### config.mk
export PLATFORM = ihp-sg13g2
export DESIGN_NAME = pm_fetch_queue_flat
export DESIGN_NICKNAME = d
export VERILOG_FILES = /design/src/rtl/pm_fetch_queue_if.sv /design/src/rtl/pm_fetch_queue.sv /design/src/flat_wrapper.sv
export SDC_FILE = /design/constraint.sdc
export NUM_CORES = 1
export LEC_CHECK = 0
export BUFFER_PORTS_ARGS = -buffer_cell sg13g2_buf_2
export CAP_MARGIN = 10
export CORE_MARGIN = 20
export CORE_UTILIZATION = 36
export CTS_BUF_LIST = sg13g2_buf_16
export CTS_CLUSTER_SIZE = 5
export DETAILED_ROUTE_END_ITERATION = 12
export SETUP_SLACK_MARGIN = 0.5
export SYNTH_ARGS = -nofsm -noshare
export SYNTH_HDL_FRONTEND = slang
export SYNTH_SLANG_ARGS = --single-unit
### constraint.sdc
create_clock -name clk -period 1.6 [get_ports clk]
set_input_delay 0.08 -clock clk [delete_from_list [all_inputs] [get_ports clk]]
set_output_delay 0.08 -clock clk [all_outputs]
set_load 0.1 [all_outputs]
### src/rtl/pm_fetch_queue_if.sv
// rtl/pm_fetch_queue_if.sv - PM read port and dual-issue decoder bundle for the fetch queue
interface pm_fetch_queue_if #(
    parameter int ADDR_WIDTH = 11
);
    logic                  fetch_en;
    logic [ADDR_WIDTH-1:0] pm_addr_rd;
    logic                  pm_rd_ins;
    logic [63:0]           pm_data_rd;
    logic                  pm_overflow;
    logic                  ins0_valid;
    logic [31:0]           ins0;
    logic [ADDR_WIDTH-1:0] ins0_pc;
    logic                  ins1_valid;
    logic [31:0]           ins1;
    logic [ADDR_WIDTH-1:0] ins1_pc;
    logic [1:0]            issue_cnt;
    logic                  redirect_en;
    logic [ADDR_WIDTH-1:0] redirect_pc;
    logic                  misalign_err;

    modport master (
        input  fetch_en, pm_data_rd, pm_overflow, issue_cnt, redirect_en, redirect_pc,
        output pm_addr_rd, pm_rd_ins, ins0_valid, ins0, ins0_pc,
               ins1_valid, ins1, ins1_pc, misalign_err
    );

    modport slave (
        output fetch_en, pm_data_rd, pm_overflow, issue_cnt, redirect_en, redirect_pc,
        input  pm_addr_rd, pm_rd_ins, ins0_valid, ins0, ins0_pc,
               ins1_valid, ins1, ins1_pc, misalign_err
    );
endinterface

### src/rtl/pm_fetch_queue.sv
// rtl/pm_fetch_queue.sv - doubleword fetch from PM into a word queue feeding a dual-issue decoder
module pm_fetch_queue #(
    parameter int ADDR_DEPTH  = 2048,
    parameter int ADDR_WIDTH  = $clog2(ADDR_DEPTH),
    parameter int QUEUE_DEPTH = 4,
    parameter int RESET_PC    = 0
) (
    input  logic           clk,
    input  logic           rst_n,
    pm_fetch_queue_if.master bus
);
    localparam int PW = $clog2(QUEUE_DEPTH);
    localparam int CW = $clog2(QUEUE_DEPTH + 1);

    typedef enum logic {ST_RUN, ST_HALT} state_t;

    state_t                state_q, state_d;
    logic [ADDR_WIDTH-1:0] pc_q, pc_d;
    logic [CW-1:0]         count_q, count_d;
    logic [PW-1:0]         rd_ptr_q, rd_ptr_d, wr_ptr_q, wr_ptr_d;
    logic [31:0]           ins_q [QUEUE_DEPTH];
    logic [31:0]           ins_d [QUEUE_DEPTH];
    logic [ADDR_WIDTH-1:0] ipc_q [QUEUE_DEPTH];
    logic [ADDR_WIDTH-1:0] ipc_d [QUEUE_DEPTH];

    logic                  halt;
    logic                  fetch;
    logic [CW-1:0]         free, issue_eff, push_n;
    logic [PW-1:0]         rd_ptr_n1, wr_ptr_n1;

    always_ff @(posedge clk or negedge rst_n) begin
        if (!rst_n) begin
            state_q  <= ST_RUN;
            pc_q     <= ADDR_WIDTH'(RESET_PC);
            count_q  <= '0;
            rd_ptr_q <= '0;
            wr_ptr_q <= '0;
            for (int i = 0; i < QUEUE_DEPTH; i++) begin
                ins_q[i] <= '0;
                ipc_q[i] <= '0;
            end
        end else begin
            state_q  <= state_d;
            pc_q     <= pc_d;
            count_q  <= count_d;
            rd_ptr_q <= rd_ptr_d;
            wr_ptr_q <= wr_ptr_d;
            ins_q    <= ins_d;
            ipc_q    <= ipc_d;
        end
    end

    always_comb begin
        state_d = state_q;
        if (bus.redirect_en) begin
            state_d = (bus.redirect_pc[1:0] != 2'b00) ? ST_HALT : ST_RUN;
        end
    end

    always_comb begin
        halt             = (state_q == ST_HALT);
        bus.misalign_err = halt;
    end

    // Free space is judged before this cycle's issue, so a full queue never fetches.
    always_comb begin
        free      = CW'(QUEUE_DEPTH) - count_q;
        issue_eff = (CW'(bus.issue_cnt) > count_q) ? count_q : CW'(bus.issue_cnt);
        fetch     = rst_n & bus.fetch_en & ~halt & ~bus.redirect_en & (free >= CW'(2));
        push_n    = !fetch ? CW'(0) : (bus.pm_overflow ? CW'(1) : CW'(2));
        wr_ptr_n1 = wr_ptr_q + PW'(1);
        rd_ptr_n1 = rd_ptr_q + PW'(1);
    end

    always_comb begin
        pc_d     = pc_q;
        count_d  = count_q;
        rd_ptr_d = rd_ptr_q;
        wr_ptr_d = wr_ptr_q;
        ins_d    = ins_q;
        ipc_d    = ipc_q;
        if (bus.redirect_en) begin
            pc_d     = bus.redirect_pc;
            count_d  = '0;
            rd_ptr_d = '0;
            wr_ptr_d = '0;
        end else begin
            rd_ptr_d = rd_ptr_q + PW'(issue_eff);
            wr_ptr_d = wr_ptr_q + PW'(push_n);
            count_d  = count_q - issue_eff + push_n;
            if (fetch) begin
                ins_d[wr_ptr_q] = bus.pm_data_rd[31:0];
                ipc_d[wr_ptr_q] = pc_q;
                if (bus.pm_overflow) begin
                    pc_d = '0;
                end else begin
                    ins_d[wr_ptr_n1] = bus.pm_data_rd[63:32];
                    ipc_d[wr_ptr_n1] = pc_q + ADDR_WIDTH'(4);
                    pc_d             = pc_q + ADDR_WIDTH'(8);
                end
            end
        end
    end

    // Invalid slots read as zero so stale entries never leak to the decoder.
    always_comb begin
        bus.pm_addr_rd = pc_q;
        bus.pm_rd_ins  = fetch;
        bus.ins0_valid = (count_q != '0);
        bus.ins1_valid = (count_q >= CW'(2));
        bus.ins0       = bus.ins0_valid ? ins_q[rd_ptr_q]  : '0;
        bus.ins0_pc    = bus.ins0_valid ? ipc_q[rd_ptr_q]  : '0;
        bus.ins1       = bus.ins1_valid ? ins_q[rd_ptr_n1] : '0;
        bus.ins1_pc    = bus.ins1_valid ? ipc_q[rd_ptr_n1] : '0;
    end
endmodule

### src/flat_wrapper.sv
// flat-port wrapper written by rule: the top's interface ports become plain ports
module pm_fetch_queue_flat 
#(
    parameter int ADDR_DEPTH  = 2048,
    parameter int ADDR_WIDTH  = $clog2(ADDR_DEPTH),
    parameter int QUEUE_DEPTH = 4,
    parameter int RESET_PC    = 0
)
  (clk, rst_n, bus_fetch_en, bus_pm_data_rd, bus_pm_overflow, bus_issue_cnt, bus_redirect_en, bus_redirect_pc, bus_pm_addr_rd, bus_pm_rd_ins, bus_ins0_valid, bus_ins0, bus_ins0_pc, bus_ins1_valid, bus_ins1, bus_ins1_pc, bus_misalign_err);
  pm_fetch_queue_if #(.ADDR_WIDTH(ADDR_WIDTH)) bus_i ();
  input  logic clk;
  input  logic rst_n;
  input wire logic [$bits(bus_i.fetch_en)-1:0] bus_fetch_en;
  input wire logic [$bits(bus_i.pm_data_rd)-1:0] bus_pm_data_rd;
  input wire logic [$bits(bus_i.pm_overflow)-1:0] bus_pm_overflow;
  input wire logic [$bits(bus_i.issue_cnt)-1:0] bus_issue_cnt;
  input wire logic [$bits(bus_i.redirect_en)-1:0] bus_redirect_en;
  input wire logic [$bits(bus_i.redirect_pc)-1:0] bus_redirect_pc;
  output wire logic [$bits(bus_i.pm_addr_rd)-1:0] bus_pm_addr_rd;
  output wire logic [$bits(bus_i.pm_rd_ins)-1:0] bus_pm_rd_ins;
  output wire logic [$bits(bus_i.ins0_valid)-1:0] bus_ins0_valid;
  output wire logic [$bits(bus_i.ins0)-1:0] bus_ins0;
  output wire logic [$bits(bus_i.ins0_pc)-1:0] bus_ins0_pc;
  output wire logic [$bits(bus_i.ins1_valid)-1:0] bus_ins1_valid;
  output wire logic [$bits(bus_i.ins1)-1:0] bus_ins1;
  output wire logic [$bits(bus_i.ins1_pc)-1:0] bus_ins1_pc;
  output wire logic [$bits(bus_i.misalign_err)-1:0] bus_misalign_err;
  assign bus_i.fetch_en = bus_fetch_en;
  assign bus_i.pm_data_rd = bus_pm_data_rd;
  assign bus_i.pm_overflow = bus_pm_overflow;
  assign bus_i.issue_cnt = bus_issue_cnt;
  assign bus_i.redirect_en = bus_redirect_en;
  assign bus_i.redirect_pc = bus_redirect_pc;
  assign bus_pm_addr_rd = bus_i.pm_addr_rd;
  assign bus_pm_rd_ins = bus_i.pm_rd_ins;
  assign bus_ins0_valid = bus_i.ins0_valid;
  assign bus_ins0 = bus_i.ins0;
  assign bus_ins0_pc = bus_i.ins0_pc;
  assign bus_ins1_valid = bus_i.ins1_valid;
  assign bus_ins1 = bus_i.ins1;
  assign bus_ins1_pc = bus_i.ins1_pc;
  assign bus_misalign_err = bus_i.misalign_err;
  pm_fetch_queue #(.ADDR_DEPTH(ADDR_DEPTH), .ADDR_WIDTH(ADDR_WIDTH), .QUEUE_DEPTH(QUEUE_DEPTH), .RESET_PC(RESET_PC)) u_core (.clk(clk), .rst_n(rst_n), .bus(bus_i));
endmodule
==> flow_summary.toml, run 1 <==
[status]
outcome = "finished with violations"
violations = "max-fanout violations"

[floorplanning]
num_rows = 66
core-area_sq_mm = 0.0629
die_w_um = 293
initial_utilization = 0.365
die_h_um = 293
dieArea_sq_mm = 0.0856
ios = 183
tap_cells = 0

[sta]
finalHoldViolCount = 0
period_share = 0.875
period_needed_ns = 1.40
slew_headroom = 0.888
fmax_ghz = 0.714
rsz0062_at_grt = "yes"
drv_fanout = 1
setup_violations = 0
finalSetupTns_ns = 0
final_max_slew_viol_count = 0
skew_ns = 0.00691
worst_slew_pin_slew_ns = 0.280

[route]
wirelength_um = 67700
vias_per_cell = 7.00
wirelength_metal2_um = 34900
vias = 12600
dr_wl_metal4_um = 3470
drtIter0Drc = 861
final_antenna_net_count = 0
first_pass_iters = 5
post_drt_wl_per_cell_um = 37.5
drc = 0
metal3RoutedLength_um = 29300

[setup_path]
crit_required_ns = 1.75
worstPathArrival_ns = 1.55
slowest_stage = "dfrbpq_2"
slowest_delay_ns = 0.22
worstPathCellList = "buf_1 -> nand2_1 -> nor2_1 -> buf_4 -> buf_4 -> buf_2 -> a22oi_1 -> o21ai_1"
crit_type = "flop to flop"
crit_buf_inv = 4
reg2reg_depth = 8
cp_num_cells = 8
critPathMostFrequentCell = "buf_4"
start_kind = "flop"
endpoint_kind = "flop"
path_delay_family = "buffers and inverters"
cp_max_fo = 7

[power]
power.switching_fraction = 0.304
cellPowerDensity_mw_per_mm2 = 843
p_leak_uw = 2.12
internal_power_uw = 21800
seq_power_share = 0.283
p_sw_uw = 9510
comb_power_share = 0.518
max-vdd-ir-drop_mv = 20.3
clock_power_share = 0.200

[global_routing]
antenna_found_initial = 0
grt_pass1_wl_um = 98500
grt.busiest_layer = "Metal2"
grt_pass1_vias = 12800
grt_usage = 0.0994
grt-ovfl-total = 0
use_metal3 = 0.157
grt_max_degree = 17
grt_use_metal2 = 0.247
grtUsagemetal4 = 0.00323

[clock_network]
cts_sinks = 191
cts_tree = "built"
clock_latency_ns = 0.29
cts_buffer_depth = 3
clk_pin_slew_ns = 0.02
cts-root-buf = "buf_16"
numCtsBuffers = 49
htreeDepth = 5

[final_layout]
drive_gt1_frac = 0.447
layout_commonest_cell = "buf_16"
nNetsFinal = 1888
diodes = 0
fin_area_sq_mm = 0.0371
fill_cells = 2886
syn_to_final_growth_pct = 61.7
mostFrequentLayoutCells = "buf_16, dfrbpq_1, a22oi_1"

[yosys]
netlist_area_sq_mm = 0.0230
synth_xor_area_frac = 0.0120
synthCells = 1339
yosysUniqueCellTypes = 35
ys_seq_area_frac = 0.408
yosysWarnings = 1
synth-compound-area-share = 0.233
syn_nets = 1421
ys_seq_elements = 191
yosys.area_share.simple = 0.111
muxShareOfSynthArea = 0.153
synth_comb_area_leader = "compound AO/OA/AOI/OAI gates"
syn_avg_cell_area_sq_um = 17.1

[min_path]
whs_path_depth = 3
holdCritPathClass = "input pin to flop"

[place]
place_hpwl_um = 48000
placed_cell_area_sq_mm = 0.0289
gp_congestion = 0.515
portBuffers = 182

[job]
cap_violations = 0
[per-layer routing]
| layer | up-vias | share of wire |
|---|---|---|
| Metal1 | 6115 | - |
| Metal2 | 5973 | 0.51 |
| Metal3 | 545 | 0.43 |
| Metal4 | 10 | 0.051 |
| Metal5 | - | 0.0014 |
[final cells by class]
class | instances | area, sq um | area share
Clock buffer | 49 | 2220 | 0.0599
Clock inverter | 3 | 16.3 | 0.000440
Inverter | 18 | 140 | 0.00376
Multi-Input combinational cell | 947 | 13000 | 0.351
Sequential cell | 191 | 9380 | 0.253
Timing Repair Buffer | 599 | 12300 | 0.332
[synth_stat cells]
cell type | n | share of area
inv_4 | 1 | 0.00047
nor3_2 | 2 | 0.0014
nor2_2 | 1 | 0.00047
or2_1 | 2 | 0.00079
nand2_1 | 110 | 0.035
nor2b_1 | 96 | 0.038
a21o_1 | 75 | 0.042
xnor2_1 | 15 | 0.0095
a221oi_1 | 4 | 0.0025
mux4_1 | 86 | 0.14
inv_1 | 16 | 0.0038
and3_1 | 3 | 0.0017
nor4_1 | 1 | 0.00047
nor2_1 | 33 | 0.010
nand2b_1 | 9 | 0.0036
nor2b_2 | 2 | 0.0011
nand2_2 | 1 | 0.00047
nand3b_1 | 2 | 0.0011
and2_1 | 5 | 0.0020
nand3_1 | 13 | 0.0051
xor2_1 | 4 | 0.0025
mux2_2 | 1 | 0.00087
nand4_1 | 4 | 0.0019
nor3_1 | 17 | 0.0067
dfrbpq_1 | 191 | 0.41
and4_1 | 2 | 0.0013
buf_2 | 41 | 0.016
a22oi_1 | 164 | 0.078
o21ai_1 | 120 | 0.047
a21oi_1 | 163 | 0.064
buf_4 | 10 | 0.0063
mux2_1 | 12 | 0.0095
buf_8 | 19 | 0.020
buf_1 | 113 | 0.036
inv_2 | 1 | 0.00032
[logic make-up (layout without fill, tap and decap cells)]
logic type / after synthesis / count (layout)
muxes: 99 / 99
buffers and inverters: 201 / 669
xor gates and xnor gates: 19 / 19
AOI/OAI and AO/OA: 526 / 526
DFF: 191 / 191
and+or+nand+nor: 303 / 303
[worst reg2reg max path: cells and delay by family, from the launching register on]
family                 cells  stage delay, ns
buffers and inverters      4            0.58
AND/OR/NAND/NOR            2            0.24
flip-flops                 1            0.22
AO/OA/AOI/OAI              2            0.22
[power groups by stage]
stage,clock (uW),sequential [uW],combinational [uW]
6_report,6250,8840,16200
5_1_grt,6460,8940,16700
4_1_cts,6240,8820,15300
3_5_place_dp,0,8840,13300
3_3_place_gp,0,8800,13200
2_1_floorplan,0,8670,8860
[timing repair]
action / in CTS / in global routing
hold buffers: 20 / 0
hold endpoints to repair: 20 / 0
gates resized for setup: 437 / 99
pin swaps: 54 / 20
setup buffers: 93 / 35
endpoints found under the setup margin: 288 / 302
[path summary, 6_finish.rpt]
| kind | from | end | slack, ns |
|---|---|---|---|
| worst max-delay path | u_core.wr_ptr_q[1] | u_core.ins_q[97] | 0.20 |
| worst min-delay path | bus_pm_data_rd[63] | u_core.ins_q[63] | 0.04 |
| worst max register to register | u_core.wr_ptr_q[1] | u_core.ins_q[97] | 0.20 |
| worst min register to register | u_core.ins_q[55] | u_core.ins_q[55] | 0.29 |
| max in group asynchronous | rst_n | u_core.ins_q[101] | 0.52 |
| min in group asynchronous | rst_n | u_core.ipc_q[36] | 0.36 |
[stage by stage]
step                      instances   util  total power, uW  hold slack (ns)  worst slack (ns)
after floorplan                1339      -            17500            0.177             0.152
after global placement         1607  0.460            22000            0.249             0.101
after detailed placement       1607  0.460            22200            0.253            0.0431
after CTS                      1772  0.570            30400       0.00000808             0.218
after global routing           1807  0.590            32100           0.0120             0.129
final                          1807  0.590            31300           0.0431             0.199
[state kept, by name, indices dropped and copies added, names as in the netlist]
name	cells
u_core.bus.misalign_err	1
u_core.count_q	3
u_core.bus.pm_addr_rd	11
u_core.ins_q	128
u_core.ipc_q	44
u_core.rd_ptr_q	2
u_core.wr_ptr_q	2
Power figures use the tool's default switching activity.
==> run 2: changes to the inputs <==
--- a/config.mk
+++ b/config.mk
@@ -8,10 +8,11 @@
 export BUFFER_PORTS_ARGS = -buffer_cell sg13g2_buf_2
 export CAP_MARGIN = 10
 export CORE_MARGIN = 20
-export CORE_UTILIZATION = 36
+export CORE_UTILIZATION = 59
 export CTS_BUF_LIST = sg13g2_buf_16
 export CTS_CLUSTER_SIZE = 5
 export DETAILED_ROUTE_END_ITERATION = 12
+export PLACE_DENSITY = 0.83
 export SETUP_SLACK_MARGIN = 0.5
 export SYNTH_ARGS = -nofsm -noshare
 export SYNTH_HDL_FRONTEND = slang
==> run 2 against run 1 <==
Compared with the run above:
- the flow finishes with violations (max-fanout violations, negative setup slack)
- global-route usage up 10 points
- largest cell class unchanged
- sequential cell count unchanged
- non-clock buffer count down 7
- clock-buffer cell count unchanged
- design area up 0.52%
- sequential power up 4.5%
- critical path type unchanged
- sequential share of layout area down 0.13 points
- hold slack worse by 0.0065 ns
==> flow_summary.toml, run 2 (synthesized netlist as in run 1, its figures left out) <==
[global_routing]
antenna_found_initial = 0
grt-ovfl-total = 0
grt_usage = 0.202
grt_max_degree = 17
grt_pass1_wl_um = 126000
grt_pass1_vias = 14500

[final_layout]
drive_gt1_frac = 0.474
nNetsFinal = 1881
largest-register = "u_core.ins_q"
mostFrequentLayoutCells = "buf_16, dfrbpq_1, a22oi_1"
layout_commonest_cell = "buf_16"
diodes = 0
largest_reg_flops = 128
syn_to_final_growth_pct = 62.5

[power]
comb_power_share = 0.517
cellPowerDensity_mw_per_mm2 = 881
internal_power_uw = 21500
max-vdd-ir-drop_mv = 19.1
p_leak_uw = 0.698
power.switching_fraction = 0.347
seq_power_share = 0.281
clock_power_share = 0.201
p_sw_uw = 11400

[floorplanning]
die_w_um = 237
ios = 183
initial_utilization = 0.605
dieArea_sq_mm = 0.0563
num_rows = 51
tap_cells = 0
core-area_sq_mm = 0.0379
die_h_um = 237

[clock_network]
clock_latency_ns = 0.30
htreeDepth = 5
cts_buffer_depth = 3
cts-root-buf = "buf_16"
numCtsBuffers = 49
clk_pin_slew_ns = 0.02
cts_tree = "built"
cts_sinks = 191

[sta]
finalHoldViolCount = 0
worst_slew_pin_slew_ns = 0.309
rsz0062_at_grt = "yes"
final_max_slew_viol_count = 0
skew_ns = 0.00816
period_share = 1.04
drv_fanout = 1
fin_ws_ns = -0.0715
holdWs_ns = 0.0366
period_needed_ns = 1.67
fmax_ghz = 0.598
slew_headroom = 0.877
setup_violations = 3

[setup_path]
crit_required_ns = 1.77
cp_max_fo = 4
slowest_stage = "a221oi_1"
timing.rr.start = "u_core.bus.pm_addr_rd[5]"
slowest_delay_ns = 0.25
reg2reg_depth = 8
crit_type = "flop to flop"
worstPathCellList = "and4_1 -> buf_1 -> nand4_1 -> or2_1 -> xnor2_1 -> buf_2 -> a221oi_1 -> nor3_2"
regToRegEndpoint = "u_core.ipc_q[10]"
endpoint_kind = "flop"
worstPathArrival_ns = 1.84
start_kind = "flop"
regToRegSetupSlack_ns = -0.07

[status]
violations = "max-fanout violations, negative setup slack"
outcome = "finished with violations"

[min_path]
hp-start = "bus_redirect_pc[10]"
holdPathEnd = "u_core.bus.pm_addr_rd[10]"
holdCritPathClass = "input pin to flop"
whs_path_depth = 3

[route]
vias_per_cell = 9.55
vias = 17200
drc = 0
first_pass_iters = 6
drtIter0Drc = 3292
wirelength_um = 111000
post_drt_wl_per_cell_um = 61.5
final_antenna_net_count = 0

[place]
place_hpwl_um = 46400
gp_congestion = 0.522
portBuffers = 182
place_ws_ns = 0.00342

[job]
cap_violations = 0
run 2: changes by cell type in the layout (fill, tap and decap cells not counted), moves of 3 or more:
cell           before  now
a21oi_1            50   39
a21oi_2           113  124
nor3_2              5    8
nor2_1             23   11
nor2_2             11   23
buf_4              18   31
dlygate4sd3_1      20   10
nor3_1             14   11
buf_1             154  143
run 2: metrics by stage:
step / TNS (ns) / area [sq um] / total power (uW) / cells / utilization
after floorplan: 0 / 24900 / 17500 / 1339 / -
after global placement: 0 / 28700 / 21700 / 1600 / 0.757
after detailed placement: 0 / 28700 / 22000 / 1600 / 0.757
after CTS: 0 / 34700 / 29800 / 1725 / 0.916
after global routing: -0.224 / 37300 / 33200 / 1800 / 0.983
final: -0.133 / 37300 / 32900 / 1800 / 0.983
run 2: what timing repair did:
item	4_1_cts	5_1_grt
setup endpoints to repair	330	316
setup buffers	63	75
pin swaps	51	37
hold endpoints to repair	10	0
hold buffers	10	0
resized for setup	409	186
run 2: cell type report:
cell class                 instances  area, sq um
clock inverter                     3         16.3
inverter                          18          161
clock buffer                      49         2220
fill                             218          628
sequential                       191         9380
timing repair buffer             592        12300
multi-input combinational        947        13200
run 2: worst max path at each step:
| stage | from | endpoint | slack [ns] | cells past startpoint |
|---|---|---|---|---|
| 6_report | u_core.bus.pm_addr_rd[5] | u_core.ipc_q[10] | -0.07 | 8 |
| 5_1_grt | u_core.bus.pm_addr_rd[5] | u_core.ipc_q[10] | -0.08 | 8 |
| 4_1_cts | u_core.rd_ptr_q[0] | bus_ins1[17] | 0.21 | 5 |
| 3_5_place_dp | rst_n | u_core.ins_q[39] | 0.003 | 6 |
| 3_3_place_gp | rst_n | u_core.ins_q[39] | 0.05 | 6 |
| 2_1_floorplan | u_core.bus.pm_addr_rd[3] | u_core.ipc_q[10] | 0.15 | 8 |
run 2: power by group through the flow:
| stage | registers [uW] | logic (uW) | clock network [uW] |
|---|---|---|---|
| 5_1_grt | 9240 | 17200 | 6690 |
| 3_3_place_gp | 8780 | 12900 | 0 |
| 4_1_cts | 8860 | 14700 | 6230 |
| 6_report | 9240 | 17000 | 6620 |
| 2_1_floorplan | 8670 | 8860 | 0 |
| 3_5_place_dp | 8850 | 13100 | 0 |
run 2: routing by layer:
layer	wire length, um	vias up	track usage	share of wire
Metal5	1730	-	0.000125	0.016
Metal4	28200	306	0.0719	0.25
Metal3	39200	2828	0.260	0.35
Metal2	41600	7962	0.513	0.38
Metal1	-	6096	-	-
run 2: critical path: cells and delay by family (launching register included):
kind | cells | cell delay (ns)
buffers and inverters | 2 | 0.25
flip-flops | 1 | 0.22
AND/OR/NAND/NOR | 4 | 0.71
XOR/XNOR | 1 | 0.12
AO/OA/AOI/OAI | 1 | 0.25
==> run 3: changes to the inputs <==
--- a/config.mk
+++ b/config.mk
@@ -13,7 +13,6 @@
 export CTS_CLUSTER_SIZE = 5
 export DETAILED_ROUTE_END_ITERATION = 12
 export PLACE_DENSITY = 0.83
-export SETUP_SLACK_MARGIN = 0.5
 export SYNTH_ARGS = -nofsm -noshare
 export SYNTH_HDL_FRONTEND = slang
 export SYNTH_SLANG_ARGS = --single-unit
==> run 3 against run 2 <==
Compared with the run above:
- the flow finishes with violations (max-fanout violations)
- maximum frequency grew 6.6%
- first-iteration DRC count shrank 57%
- clock skew grew 0.0025 ns
- highest routed layer unchanged
- total power shrank 16%
- clock power shrank 5.1%
- setup slack gained 0.10 ns
- sequential share of layout area grew 6.0 points
==> flow_summary.toml, run 3 (synthesized netlist as in run 1, its figures left out) <==
[sta]
setup_violations = 0
period_share = 0.980
final_max_slew_viol_count = 0
fmax_ghz = 0.638
skew_ns = 0.0107
worst_slew_pin_slew_ns = 0.408
period_needed_ns = 1.57
slew_headroom = 0.837
drv_fanout = 1
finalHoldViolCount = 0
fin_ws_ns = 0.0325

[clock_network]
htreeDepth = 5
clk_pin_slew_ns = 0.02
cts-root-buf = "buf_16"
numCtsBuffers = 49
cts_setup_buffers = 0
cts_buffer_depth = 3
cts_tree = "built"
clock_latency_ns = 0.30
cts_sinks = 191

[final_layout]
drive_gt1_frac = 0.190
diodes = 0
largest-register = "u_core.ins_q"
syn_to_final_growth_pct = 30.8
largest_reg_flops = 128
nNetsFinal = 1743
layout_commonest_cell = "buf_1"
mostFrequentLayoutCells = "buf_1, dfrbpq_1, a22oi_1"

[status]
outcome = "finished with violations"
violations = "max-fanout violations"

[power]
max-vdd-ir-drop_mv = 16.7
design_power_total_uw = 27800
p_leak_uw = 0.850
cellPowerDensity_mw_per_mm2 = 925

[route]
vias = 13500
vias_per_cell = 8.11
wirelength_um = 66900
drc = 0
post_drt_wl_per_cell_um = 40.3
first_pass_iters = 5
final_antenna_net_count = 0
drtIter0Drc = 1410

[setup_path]
endpoint_kind = "flop"
crit_type = "flop to flop"
cp_max_fo = 8
crit_required_ns = 1.76
worstPathArrival_ns = 1.73
start_kind = "flop"

[floorplanning]
tap_cells = 0
core-area_sq_mm = 0.0379
num_rows = 51
ios = 183
initial_utilization = 0.605
die_h_um = 237
die_w_um = 237
dieArea_sq_mm = 0.0563

[global_routing]
grt_pass1_wl_um = 99400
antenna_found_initial = 0
grt_usage = 0.154
grt_pass1_vias = 12700
grt_max_degree = 17
grt-ovfl-total = 0

[place]
place_hpwl_um = 47200
place_ws_ns = 0.0806
gp_congestion = 0.526
portBuffers = 182

[min_path]
holdCritPathClass = "input pin to flop"

[job]
cap_violations = 0
run 3: cell types whose count changed in the layout (fill, tap and decap cells not counted), sizes merged:
cell	change
buf	-141
dlygate4sd3	+3
run 3: metrics by stage:
step                TNS [ns]  cell area [sq um]  hold slack (ns)  instances   util
floorplan              -8.09              23000            0.177       1339      -
global placement           0              27500            0.245       1596  0.724
detailed placement         0              27500            0.252       1597  0.724
CTS                        0              29900         0.000625       1661  0.789
global route         -0.0594              30000          0.00397       1662  0.792
finish                     0              30000           0.0404       1662  0.792
run 3: critical path, stage by stage, from the launching register on:
cell      delay, ns
dfrbpq_1       0.25
buf_1          0.24
buf_1          0.24
buf_1          0.22
buf_1          0.22
a22oi_1        0.14
a21oi_1        0.12
run 3: cell type report:
cell class	count	area (sq um)
Clock buffer	49	2220
Clock inverter	3	16.3
Sequential cell	191	9360
Multi-Input combinational cell	947	11700
Timing Repair Buffer	454	6590
Inverter	18	105
Fill cell	1239	7910
run 3: path summary, 6_finish.rpt:
| path | to | start | cells after the start | slack (ns) |
|---|---|---|---|---|
| max reg2reg | u_core.ins_q[24] | u_core.wr_ptr_q[0] | 6 | 0.03 |
| min | u_core.ins_q[38] | bus_pm_data_rd[38] | 3 | 0.04 |
| min reg2reg | u_core.ins_q[102] | u_core.ins_q[102] | 2 | 0.30 |
| min in group asynchronous | u_core.ins_q[29] | rst_n | 2 | 0.20 |
| max | u_core.ins_q[24] | u_core.wr_ptr_q[0] | 6 | 0.03 |
| max in group asynchronous | u_core.ins_q[75] | rst_n | 6 | 0.32 |
run 3: layer usage:
layer | track usage | share of wire | routed length [um] | vias up
Metal1 | - | - | - | 5811
Metal5 | 0 | 0.0037 | 251 | -
Metal3 | 0.211 | 0.39 | 26400 | 1252
Metal4 | 0.0292 | 0.13 | 8930 | 43
Metal2 | 0.400 | 0.47 | 31400 | 6369
run 3: timing repair:
action | 4_1_cts | 5_1_grt
resized for setup | 12 | 26
hold buffers | 12 | 1
endpoints found under the setup margin | 78 | 137
hold endpoints to repair | 13 | 2
run 3: power by group:
| group | switching [uW] | internal, uW |
|---|---|---|
| sequential | 764 | 8080 |
| clock | 1840 | 4440 |
| combinational | 6320 | 6320 |
